===== src/rtl/ram_arbiter_pkg.sv =====
// ram_arbiter_pkg
//   Shared sizing constants and the arbiter state enumeration.
//   ADDR_W  : RAM address width (8 words)
//   DATA_W  : RAM word width
//   NUM_REQ : number of requesters sharing the RAM
package ram_arbiter_pkg;

   localparam int ADDR_W  = 3;
   localparam int DATA_W  = 4;
   localparam int NUM_REQ = 2;

   typedef enum logic {
      ST_CLEAR,
      ST_SERVE
   } state_t;

endpackage


===== src/rtl/ram_arbiter_ram.sv =====
// ram
//   Single-port RAM: synchronous write, combinational read.
//   i_clk        : clock, writes on rising edge
//   i_rst        : synchronous active-high reset; suppresses writes while high
//   i_write_en   : write strobe
//   i_addr       : word address, also drives the combinational read
//   i_write_data : data written when i_write_en is high
//   o_read_data  : mem[i_addr], combinational
module ram #(
   parameter int ADDR_W = ram_arbiter_pkg::ADDR_W,
   parameter int DATA_W = ram_arbiter_pkg::DATA_W
) (
   input  logic              i_clk,
   input  logic              i_rst,
   input  logic              i_write_en,
   input  logic [ADDR_W-1:0] i_addr,
   input  logic [DATA_W-1:0] i_write_data,
   output logic [DATA_W-1:0] o_read_data
);

   logic [DATA_W-1:0] r_mem [2**ADDR_W];

   // NOTE: the storage array has no reset branch; the arbiter's clear sweep
   // zeroes it, which keeps the array mappable onto plain RAM cells.
   always_ff @(posedge i_clk) begin
      if (!i_rst && i_write_en) begin
         r_mem[i_addr] <= i_write_data;
      end
   end

   assign o_read_data = r_mem[i_addr];

endmodule


===== src/rtl/ram_arbiter.sv =====
// ram_arbiter
//   Two-requester round-robin arbiter in front of a shared RAM. After reset or
//   an i_clear pulse the RAM is swept to zero (CLEAR, 8 cycles); requests are
//   served only in SERVE.
//   i_clk, i_rst          : clock, synchronous active-high reset
//   i_clear               : pulse, starts a clear sweep (SERVE only)
//   i_req, i_we           : per-requester request / write enable
//   i_addr0/1, i_wdata0/1 : per-requester address and write data
//   o_gnt                 : combinational one-hot grant
//   o_rvalid, o_rdata     : registered read response, one cycle after grant
//   o_ready               : high while in SERVE
module ram_arbiter #(
   parameter int ADDR_W = ram_arbiter_pkg::ADDR_W,
   parameter int DATA_W = ram_arbiter_pkg::DATA_W
) (
   input  logic                                i_clk,
   input  logic                                i_rst,
   input  logic                                i_clear,
   input  logic [ram_arbiter_pkg::NUM_REQ-1:0] i_req,
   input  logic [ram_arbiter_pkg::NUM_REQ-1:0] i_we,
   input  logic [ADDR_W-1:0]                   i_addr0,
   input  logic [ADDR_W-1:0]                   i_addr1,
   input  logic [DATA_W-1:0]                   i_wdata0,
   input  logic [DATA_W-1:0]                   i_wdata1,
   output logic [ram_arbiter_pkg::NUM_REQ-1:0] o_gnt,
   output logic [ram_arbiter_pkg::NUM_REQ-1:0] o_rvalid,
   output logic [DATA_W-1:0]                   o_rdata,
   output logic                                o_ready
);

   import ram_arbiter_pkg::*;

   state_t              r_state;
   logic [ADDR_W-1:0]   r_clr_addr;
   logic                r_last;      // index of the most recently granted requester
   logic [NUM_REQ-1:0]  r_rvalid;
   logic [DATA_W-1:0]   r_rdata;
   logic                r_ready;

   logic [NUM_REQ-1:0]  w_gnt;
   logic                w_win;       // index of this cycle's winner (valid when |w_gnt)
   logic                w_ram_we;
   logic [ADDR_W-1:0]   w_ram_addr;
   logic [DATA_W-1:0]   w_ram_wdata;
   logic [DATA_W-1:0]   w_ram_rdata;

   // Grant: clear and reset both take priority over any request.
   always_comb begin
      // NOTE: each combinational output is given a default first, so no path
      // through the block can leave it unassigned and infer a latch.
      w_gnt = '0;
      if (!i_rst && r_state == ST_SERVE && !i_clear) begin
         if (&i_req) begin
            w_gnt = r_last ? 2'b01 : 2'b10;
         end else begin
            w_gnt = i_req;
         end
      end
   end

   assign w_win = w_gnt[1];

   // RAM port mux: sweep counter during CLEAR, the winner's command otherwise.
   always_comb begin
      w_ram_we    = 1'b0;
      w_ram_addr  = r_clr_addr;
      w_ram_wdata = '0;
      if (r_state == ST_CLEAR) begin
         w_ram_we = 1'b1;
      end else if (|w_gnt) begin
         w_ram_we    = i_we[w_win];
         w_ram_addr  = w_win ? i_addr1  : i_addr0;
         w_ram_wdata = w_win ? i_wdata1 : i_wdata0;
      end
   end

   ram #(
      .ADDR_W (ADDR_W),
      .DATA_W (DATA_W)
   ) u_ram (
      .i_clk        (i_clk),
      .i_rst        (i_rst),
      .i_write_en   (w_ram_we),
      .i_addr       (w_ram_addr),
      .i_write_data (w_ram_wdata),
      .o_read_data  (w_ram_rdata)
   );

   // NOTE: sequential state uses non-blocking assignments so every register
   // here sees the pre-edge value of every other one.
   always_ff @(posedge i_clk) begin
      if (i_rst) begin
         r_state    <= ST_CLEAR;
         r_clr_addr <= '0;
         r_last     <= 1'b1;       // requester 0 wins the first tie
         r_rvalid   <= '0;
         r_rdata    <= '0;
         r_ready    <= 1'b0;
      end else begin
         r_rvalid <= '0;
         case (r_state)
            ST_CLEAR: begin
               r_clr_addr <= r_clr_addr + ADDR_W'(1);
               if (r_clr_addr == '1) begin
                  r_state <= ST_SERVE;
                  r_ready <= 1'b1;
               end
            end
            ST_SERVE: begin
               if (i_clear) begin
                  r_state    <= ST_CLEAR;
                  r_clr_addr <= '0;
                  r_ready    <= 1'b0;
               end else if (|w_gnt) begin
                  r_last <= w_win;
                  if (!i_we[w_win]) begin
                     r_rvalid <= w_gnt;
                     r_rdata  <= w_ram_rdata;
                  end
               end
            end
         endcase
      end
   end

   assign o_gnt    = w_gnt;
   assign o_rvalid = r_rvalid;
   assign o_rdata  = r_rdata;
   assign o_ready  = r_ready;

endmodule


===== config.mk =====
export PLATFORM = ihp-sg13g2
export DESIGN_NAME = ram_arbiter
export DESIGN_NICKNAME = d
export VERILOG_FILES = /design/src/rtl/ram_arbiter_pkg.sv /design/src/rtl/ram_arbiter_ram.sv /design/src/rtl/ram_arbiter.sv
export SDC_FILE = /design/constraint.sdc
export NUM_CORES = 1
export LEC_CHECK = 0
export BUFFER_PORTS_ARGS = -buffer_cell sg13g2_buf_1
export CAP_MARGIN = 20
export CORE_MARGIN = 22
export CORE_UTILIZATION = 30
export DETAILED_ROUTE_END_ITERATION = 16
export PLACE_DENSITY = 0.55
export SYNTH_ARGS = -nofsm -noshare
export SYNTH_HDL_FRONTEND = slang
export SYNTH_HIERARCHICAL = 1
export SYNTH_SLANG_ARGS = --single-unit

===== constraint.sdc =====
create_clock -name i_clk -period 2.1 [get_ports i_clk]
set_input_delay 0.315 -clock i_clk [delete_from_list [all_inputs] [get_ports i_clk]]
set_output_delay 0.315 -clock i_clk [all_outputs]
set_load 0.05 [all_outputs]

Word-level counts from Yosys, hierarchy flattened
Memory sizes are Yosys's and may differ from the RTL's. A register that Yosys moved wholly into a read port is not among the register bits.
Cells that the tools add are included.
{"block": "classes", "order_cmp": 1, "mux": 23, "n_eq_ne": 3, "add_sub_neg": 1, "bitwise": 4, "n_reduce_logical": 11}
{"cell": "3-bit 2-to-1 mux", "count": 4}
{"cell": "4-bit 2-to-1 mux", "count": 3}
{"cell": "1-bit 2-to-1 mux", "count": 10}
{"cell": "2-bit 2-to-1 mux", "count": 3}
{"cell": "3-bit one-hot mux with 2 select lines", "count": 1}
{"cell": "5-bit OR reduction", "count": 1}
{"cell": "1-bit NOT", "count": 4}
{"cell": "1-bit one-hot mux with 2 select lines", "count": 2}
{"cell": "2-bit AND reduction", "count": 2}
{"cell": "4-bit AND reduction", "count": 1}
{"cell": "3-bit by 1-bit adder with 3-bit output (second input constant)", "count": 1}
{"cell": "3-bit equality test (second input constant)", "count": 1}
{"cell": "1-bit logical AND", "count": 3}
{"cell": "3-bit AND reduction", "count": 1}
{"cell": "1-bit zero test", "count": 2}
{"cell": "1-bit by 2-bit < comparator with 1-bit output (second input constant)", "count": 1}
{"cell": "2-bit by 1-bit != test with 1-bit output (second input constant)", "count": 1}
{"cell": "2-bit != test (second input constant)", "count": 1}
{"cell": "2-bit OR reduction", "count": 1}
{"block": "word_totals", "word_cells": 49, "output_inout_bits": 9, "register_bits": 8, "input_bits": 21, "mem_bits_rw": 32, "mem_count": 1}
{"memory": "u_ram.r_mem", "depth": 8, "word_bits": 4, "rd": 1, "rd_clocked_by_memory_dff": 1, "wr": 1, "line": "ram_arbiter_ram.sv:21", "rtl": "logic [DATA_W-1:0] r_mem [2**ADDR_W];"}

Longest topological paths before layout
Gate-level depths: netlist of run 1.
{"block": "logic_depth", "word_depth": 11, "ltp_mapped": 13}

Hierarchy
Netlist of run 1, hierarchy kept.
{"mod": "ram", "area_per_inst_um2": 2901.0, "instances": 1, "cells_per_inst": 124, "seq_area_each_um2": 1567.6}
{"mod": "ram_arbiter", "area_per_inst_um2": 1324.4, "instances": 1, "cells_per_inst": 80, "seq_area_each_um2": 587.9}

Worst setup path after synthesis of run 1
OpenSTA, ideal clock, no wires.
{"block": "synth_timing", "path_type": "input-to-reg", "from": "in i_clear", "to": "reg r_rdata[1] (netlist: o_rdata[1]), read port of u_ram.r_mem", "path_stages": 12, "setup_slack_ps": 267, "setup_ps": 122, "t_arrival_ps": 1712, "n_path_buf": 3, "path_cell_list": "nor2b_2 -> nand4_1 -> buf_1 -> mux2_1 -> mux2_1 -> buf_8 -> buf_4 -> mux2_1 -> a221oi_1 -> o21ai_1 -> nor2b_1 -> mux2_1"}
{"element": "from (decl)", "line": "ram_arbiter.sv:18", "rtl": "input logic i_clear,"}
{"element": "1-bit zero test (*)", "line": "ram_arbiter.sv:52", "rtl": "if (!i_rst && r_state == ST_SERVE && !i_clear) begin"}
{"element": "1-bit logical AND (*)", "line": "ram_arbiter.sv:52"}
{"element": "2-bit 2-to-1 mux (*)", "line": "ram_arbiter.sv:52"}
{"element": "3-bit 2-to-1 mux / 2-bit OR reduction (equally long branches)", "line": "ram_arbiter.sv:72, ram_arbiter.sv:70"}
{"element": "3-bit 2-to-1 mux (*)", "line": "ram_arbiter.sv:70", "rtl": "end else if (|w_gnt) begin"}
{"element": "3-bit 2-to-1 mux (*)", "line": "ram_arbiter.sv:68", "rtl": "if (r_state == ST_CLEAR) begin"}
{"element": "net w_ram_addr[0]", "line": "ram_arbiter.sv:43", "rtl": "logic [ADDR_W-1:0] w_ram_addr;"}
{"element": "to (decl)", "line": "ram_arbiter.sv:37", "rtl": "logic [DATA_W-1:0] r_rdata;"}
The timed path passes the listed nets; every way through them passes the cells marked *. The select of a mux whose other input is x is not followed.
A chain may end at the register's enable or synchronous reset.

Worst setup path after layout of run 1
{"block": "layout_timing", "from": "reg r_state", "to": "reg r_rdata[0] (netlist: o_rdata[0]), read port of u_ram.r_mem"}
{"element": "from (decl)", "line": "ram_arbiter.sv:33", "rtl": "state_t r_state;"}
{"element": "from (signal assigned)", "line": "ram_arbiter.sv:93", "rtl": "r_state <= ST_CLEAR;"}
{"element": "from (signal assigned)", "line": "ram_arbiter.sv:105", "rtl": "r_state <= ST_SERVE;"}
{"element": "from (signal assigned)", "line": "ram_arbiter.sv:111", "rtl": "r_state <= ST_CLEAR;"}
{"element": "1-bit logical AND (2 in series)", "line": "ram_arbiter.sv:52"}
{"element": "2-bit 2-to-1 mux", "line": "ram_arbiter.sv:52"}
{"element": "3-bit 2-to-1 mux / 2-bit OR reduction (equally long branches)", "line": "ram_arbiter.sv:72, ram_arbiter.sv:70"}
{"element": "3-bit 2-to-1 mux", "line": "ram_arbiter.sv:70"}
{"element": "3-bit 2-to-1 mux (*)", "line": "ram_arbiter.sv:68"}
{"element": "net w_ram_addr[2]", "line": "ram_arbiter.sv:43"}
Marked as above.

==> results of run 1 <==
-- through the flow --
| step | hold WS, ns | area, sq um | setup WS (ns) |
|---|---|---|---|
| final | 0.2111 | 4982 | 0.2684 |
| after global routing | 0.1904 | 4982 | 0.06855 |
| after CTS | 0.2011 | 4982 | 0.2489 |
| after detailed placement | 0.3079 | 4830 | 0.09028 |
| after global placement | 0.2932 | 4830 | 0.1107 |
| after floorplan | 0.2942 | 4531 | 0.2666 |
-- Yosys cell counts (all sizes together) (3+ instances only) --
cell	instances
nor3	5
nand2b	11
inv	5
a21oi	6
nor2	13
mux2	52
a221oi	3
dfrbpq	44
nand3	3
nor2b	23
buf	9
o21ai	6
and3	3
a22oi	7
nand2	5
-- state kept, by name, summed over array words and instances, names as in the netlist --
signal       cells
o_rdata          4
r_last           1
r_clr_addr       3
o_ready          1
u_ram/r_mem     32
o_rvalid         2
r_state          1
-- final timing paths --
| check | cells after the start | endpoint |
|---|---|---|
| worst min register to register | 1 | u_ram/r_mem[0][3] |
| worst min-delay path | 2 | o_rvalid[1] |
| worst max-delay path | 12 | o_rdata[0] |
| worst max register to register | 12 | o_rdata[0] |
-- layout make-up --
class / instances / area [sq um]
Clock buffer: 9 / 130.6
Clock inverter: 4 / 21.77
Fill cell: 896 / 8911
Inverter: 5 / 27.22
Multi-Input combinational cell: 144 / 1912
Sequential cell: 44 / 2156
Tie cell: 44 / 319.3
Timing Repair Buffer: 52 / 415.5
-- report_power, final --
| part | internal, W | switching (W) | total (W) |
|---|---|---|---|
| clock | 0.000163 | 0.000192 | 0.000356 |
| combinational | 0.0000490 | 0.0000506 | 0.0000996 |
| sequential | 0.00113 | 0.00000360 | 0.00114 |
| total | 0.00134 | 0.000246 | 0.00159 |
-- logic make-up (layout without fill, tap and decap cells) --
| kind of cell | after synthesis | in the layout |
|---|---|---|
| mux | 54 | 54 |
| other cells | 2 | 44 |
| flops | 44 | 44 |
| simple gates | 67 | 67 |
| compound gates | 23 | 23 |
| buf+inv | 14 | 70 |
-- per-layer routing --
layer	GRT usage [%]	wire, um	vias up
Metal5	0	0	-
Metal4	0	95	0
Metal3	6.757	3548	15
Metal2	9.407	3718	749
Metal1	-	-	910
-- worst max-delay path, cell delays in order, from the launching register on --
cell	delay, ns
sg13g2_dfrbpq_1	0.19
sg13g2_nor2b_2	0.11
sg13g2_buf_1	0.14
sg13g2_nand3_1	0.25
sg13g2_mux2_1	0.26
sg13g2_buf_8	0.12
sg13g2_buf_8	0.08
sg13g2_nor2b_1	0.12
sg13g2_a22oi_1	0.09
sg13g2_a22oi_1	0.09
sg13g2_nand2b_1	0.08
sg13g2_nor2b_1	0.10
sg13g2_mux2_1	0.10
==> impl_results.md, run 1 <==
* Crit path DAT at 1.95 ns
* Actual slew at the worst max-slew pin at 0.4138 ns
* Placed wire-length estimate at around 6 mm
* Drt wl/cell at 24.38 um
* Fraction of synthesized cell area in xor and xnor cells at 0%
* Register bit total from synthesis at 44
* Placed Cells at 289
* Origin of the critical flop-to-flop path: r_state
* IR drop worst, VDD at roughly 3100 uV
* # clock sinks at 44
* Number of nets with antenna violations after routing at 0
* Top cells by area, synth: sg13g2_dfrbpq_1 (51%), sg13g2_mux2_1 (22%), sg13g2_nor2b_1 (4.5%), sg13g2_nand2b_1 (2.1%), sg13g2_mux4_1 (1.8%)
* Post-synthesis cell type with the largest combined area: sg13g2_dfrbpq_1
* Total congestion overflow after global routing at 0
* Largest net degree at the start of global routing at 9
* Final count of hold timing violations at 0
* Post-Synthesis Cell Area at 4226 sq um
* CTS H-tree depth at 3
* Remaining routing DRC violations at 0
* Net count reported at finish at around 320
* Critical hold path startpoint: i_we[1]
* Area of the die at approximately 26,000 sq um
* Final instance count without filler cells at 302
* Cell row count at 31
* Number of buffers on the longest clock path at 2
* Worst setup EP type: register
* TritonCTS clock tree: built
* Inserted Diodes at 0
* Die boundary height at 162.7 um
* X dimension of the die at 162.7 um
* Power density over the cells at 319.4 nW/um^2
* Routed WL at roughly 7.4 mm
* Tap cell count at 0
* Top library cells by usage in the layout, fill and taps aside: sg13g2_mux2_1 (52), sg13g2_buf_1 (47), sg13g2_dfrbpq_1 (44), sg13g2_tiehi (44), sg13g2_nor2b_1 (21)
* Share of final-layout standard cells stronger than drive strength 1 at 8.609%
* Minimum period implied by the final worst setup slack at 1.832 ns
* Type of the worst setup path: register to register
* Hold Path Class: input pin to register
* RSZ-0062 raised after global routing: no
* Routability Congestion at between 0.5 and 0.6
* Avg Synthesized Cell Area at just over 20 sq um
* Sequential area share after synthesis at 51.01%
* Number of synthesis warnings at 4
* Result of the run: complete, no violations
* Top_reg_cell synth: sg13g2_dfrbpq_1
* Count of input and output buffers at 29
* Simple-gate share of the synthesized area at 15.42%
* Fin Clk Skew at 0.004260 ns
* Clock latency of the later-clocked register in the worst-skew pair at 0.24 ns
* Worst slew slack as a fraction of its limit at 83.50%
* Fmax at 0.5460 GHz
* Clock buffers created by TritonCTS at 9
* Number of global-route vias before repair at 1,839
* Clock transition time at the flip-flop clock pins of the worst setup and hold paths at around 0.050 ns
* Avg Vias per Cell at around 5.5
* Quantity of hold-fixing buffers added after cts at 0
* Total routing usage reported by global routing at between 3 and 4%
* Starting density of the core at 30.42%
* R2r setup slk at 0.27 ns
* Count of cell types in the netlist at 29
* Post-layout total power at approximately 0.0016 W
* Initial antenna violation count at 0
* Max Cap Violations at 0
* Vias at 1,674
* Core area at 13,890 sq um
* Post-CTS setup buffers at 0
* Buffer type at the clock tree root: sg13g2_buf_4
* Crit path launch: r_state
* Number of max-fanout violations in the final report at 0
* Type of element launching the critical path: register
* Final count of pins violating max slew at 0
* Wire length of the first global-routing pass at 11.58 mm
* Drt initial violations at 63
* Leakage component of the power at 574.1 nW
* Count of mapped cells out of synthesis at 204
* Commonest non-fill, non-tap cell in the layout: sg13g2_mux2_1
* Multiplexer share of the synthesized area at 24.13%
* Critical Path RT at around 2.2 ns
* Boundary pin count at 30
* Share of the synthesized area in compound gates (AO/OA/AOI/OAI) at 5.705%
* Main combinational cell family by area after synthesis: multiplexers
* Total iterations of the first detailed-routing run at 4
* Final critical-path share of the clock period at 87.22%
* Growth of design area from synthesis to finish at 17.90%
* Final setup viols at 0
* Area share of the largest cell type after synthesis at 51.01%
* Fin Setup TNS at 0 ns
* Critical-path maximum fanout at 8
* Number of gates given a new drive strength after cts at 0
* Final core occ at 35.86%
(Power assumes the default switching activity.)
==> run 2, diff against run 1 <==
REMOVE_ABC_BUFFERS = 1   (was unset)
==> impl_results.md, run 2 (synthesized netlist as in run 1, its figures left out) <==
* Number of nets with antenna violations after routing at 0 (unchanged)
* Final count of pins violating max slew at 0 (unchanged)
* Routability Congestion at 0.5081 (+1.1%)
* Post-CTS setup buffers at 0 (unchanged)
* Number of buffers on the longest clock path at 2 (unchanged)
* Crit path DAT at 2.01 ns (+0.06 ns)
* Commonest non-fill, non-tap cell in the layout: sg13g2_mux2_1
* IR drop worst, VDD at 2510 uV (-20%)
* Length of routed Metal3 wiring at 3.453 mm (-2.7%)
* Growth of design area from synthesis to finish at 16.83%
* Vias at 1,631 (-2.6%)
* Die boundary height at 162.7 um (unchanged)
* Result of the run: complete, no violations
* CTS H-tree depth at 3 (unchanged)
* Drt wl/cell at 23.90 um (-1.9%)
* Core area at 13,890 sq um (unchanged)
* DRT Metal2 WL at 3.600 mm (-3.2%)
* Starting density of the core at 30.42% (unchanged)
* Number of global-route vias before repair at 1,767 (-3.9%)
* Worst setup EP type: register
* Power density over the cells at 320.9 nW/um^2 (+0.48%)
* Total routing usage reported by global routing at 3.917% (-0.049 points)
* Area of the die at 26,470 sq um (unchanged)
* Type of element launching the critical path: register
* Cell row count at 31 (unchanged)
* Post-route cell area at 4937 sq um (-0.91%)
* Actual slew at the worst max-slew pin at 0.4156 ns (+0.001867 ns)
* Worst slew slack as a fraction of its limit at 83.42% (about the same)
* Placed wire-length estimate at 5.551 mm (-5.2%)
* Inserted Diodes at 0 (unchanged)
* Critical Path RT at 2.22 ns (about the same)
* # clock sinks at 44 (unchanged)
* Final core occ at 35.54% (-0.33 points)
* Flip-flop count of the largest register, all copies and words added at 32 (unchanged)
* Fin Clk Skew at 0.005419 ns (+0.001159 ns)
* RSZ-0062 raised after global routing: no
* Cell Area, Placed at 4785 sq um (-0.94%)
* Avg Vias per Cell at 5.437 (-1.9%)
* Register with the most flip-flops: u_ram/r_mem
* Minimum period implied by the final worst setup slack at 1.891 ns (+0.05937 ns)
* Max Cap Violations at 0 (unchanged)
* Boundary pin count at 30 (unchanged)
* Slack of the critical path at 0.2090 ns (-0.05937 ns)
* Drt initial violations at 65 (+3.2%)
* Clock buffers created by TritonCTS at 9 (unchanged)
* Hold Path Class: input pin to register
* Total iterations of the first detailed-routing run at 4 (unchanged)
* Net count reported at finish at 319 (-0.62%)
* Clock transition time at the flip-flop clock pins of the worst setup and hold paths at 0.04 ns (about the same)
* Fmax at 0.5288 GHz (-3.1%)
* Routed WL at 7.171 mm (-2.6%)
* Largest net degree at the start of global routing at 9 (unchanged)
* Placement-stage worst setup slack at 0.06703 ns (-0.02326 ns)
* Tightest hold margin at 0.2098 ns (-0.001247 ns)
* Count of input and output buffers at 29 (unchanged)
* Number of gates given a new drive strength after cts at 0 (unchanged)
* Total congestion overflow after global routing at 0 (unchanged)
* Top library cells by usage in the layout, fill and taps aside: sg13g2_mux2_1 (52), sg13g2_buf_1 (46), sg13g2_dfrbpq_1 (44), sg13g2_tiehi (44), sg13g2_nor2b_1 (21)
* Buffer type at the clock tree root: sg13g2_buf_4
* Post-layout total power at 0.001584 W (-0.43%)
* Final critical-path share of the clock period at 90.05% (+2.8 points)
* Final count of hold timing violations at 0 (unchanged)
* Type of the worst setup path: register to register
* Remaining routing DRC violations at 0 (unchanged)
* Quantity of hold-fixing buffers added after cts at 0 (unchanged)
* Share of final-layout standard cells stronger than drive strength 1 at 8.333% (-0.28 points)
* Leakage component of the power at 575.5 nW (+0.23%)
* Tap cell count at 0 (unchanged)
* Clock latency of the later-clocked register in the worst-skew pair at 0.24 ns (about the same)
* Final setup viols at 0 (unchanged)
* X dimension of the die at 162.7 um (unchanged)
* Number of max-fanout violations in the final report at 0 (unchanged)
* TritonCTS clock tree: built
* Initial antenna violation count at 0 (unchanged)
* Critical-path maximum fanout at 8 (unchanged)
* Wire length of the first global-routing pass at 11.23 mm (-3.0%)
* Routed Metal4 length at 117 um (+23%)
[run 2: cell type report]
cell class,instances,area (sq um)
Clock buffer,9,130.6
Clock inverter,4,21.77
Fill cell,903,8956
Inverter,5,27.22
Multi-Input combinational cell,144,1912
Sequential cell,44,2156
Tie cell,44,319.3
Timing Repair Buffer,50,370.1
[run 2: critical path: stages, from the launching register on]
cell and delay [ns]:
sg13g2_dfrbpq_1 0.19, sg13g2_nor2b_2 0.11, sg13g2_nand4_1 0.26, sg13g2_buf_2 0.17, sg13g2_mux2_1 0.14, sg13g2_mux2_1 0.14
sg13g2_buf_2 0.14, sg13g2_buf_1 0.14, sg13g2_and4_1 0.18, sg13g2_a221oi_1 0.04, sg13g2_o21ai_1 0.06, sg13g2_nor2b_1 0.11
sg13g2_mux2_1 0.10
[run 2: through the flow]
step                      TNS, ns  std cells
after floorplan           -0.2135        237
after global placement          0        287
final                           0        300
after detailed placement        0        287
after CTS                       0        300
after global routing            0        300
[run 2: report_power, final]
group	switching, W	internal [W]	total, W
sequential	0.00000315	0.00113	0.00114
clock	0.000188	0.000163	0.000352
combinational	0.0000508	0.0000461	0.0000969
[run 2: layer usage]
| metal | vias up | global-route usage, % | share of wire (%) |
|---|---|---|---|
| Metal5 | - | 0 | 0 |
| Metal4 | 0 | 0 | 1.6 |
| Metal3 | 20 | 6.638 | 48 |
| Metal2 | 708 | 9.338 | 50 |
| Metal1 | 903 | - | - |
[run 2: final timing paths]
path	startpoint	endpoint	slack, ns	cells after the start
max	r_state	o_rdata[1]	0.21	12
min	i_we[1]	o_rvalid[1]	0.21	2
max reg2reg	r_state	o_rdata[1]	0.21	12
min reg2reg	o_ready	o_ready	0.31	2
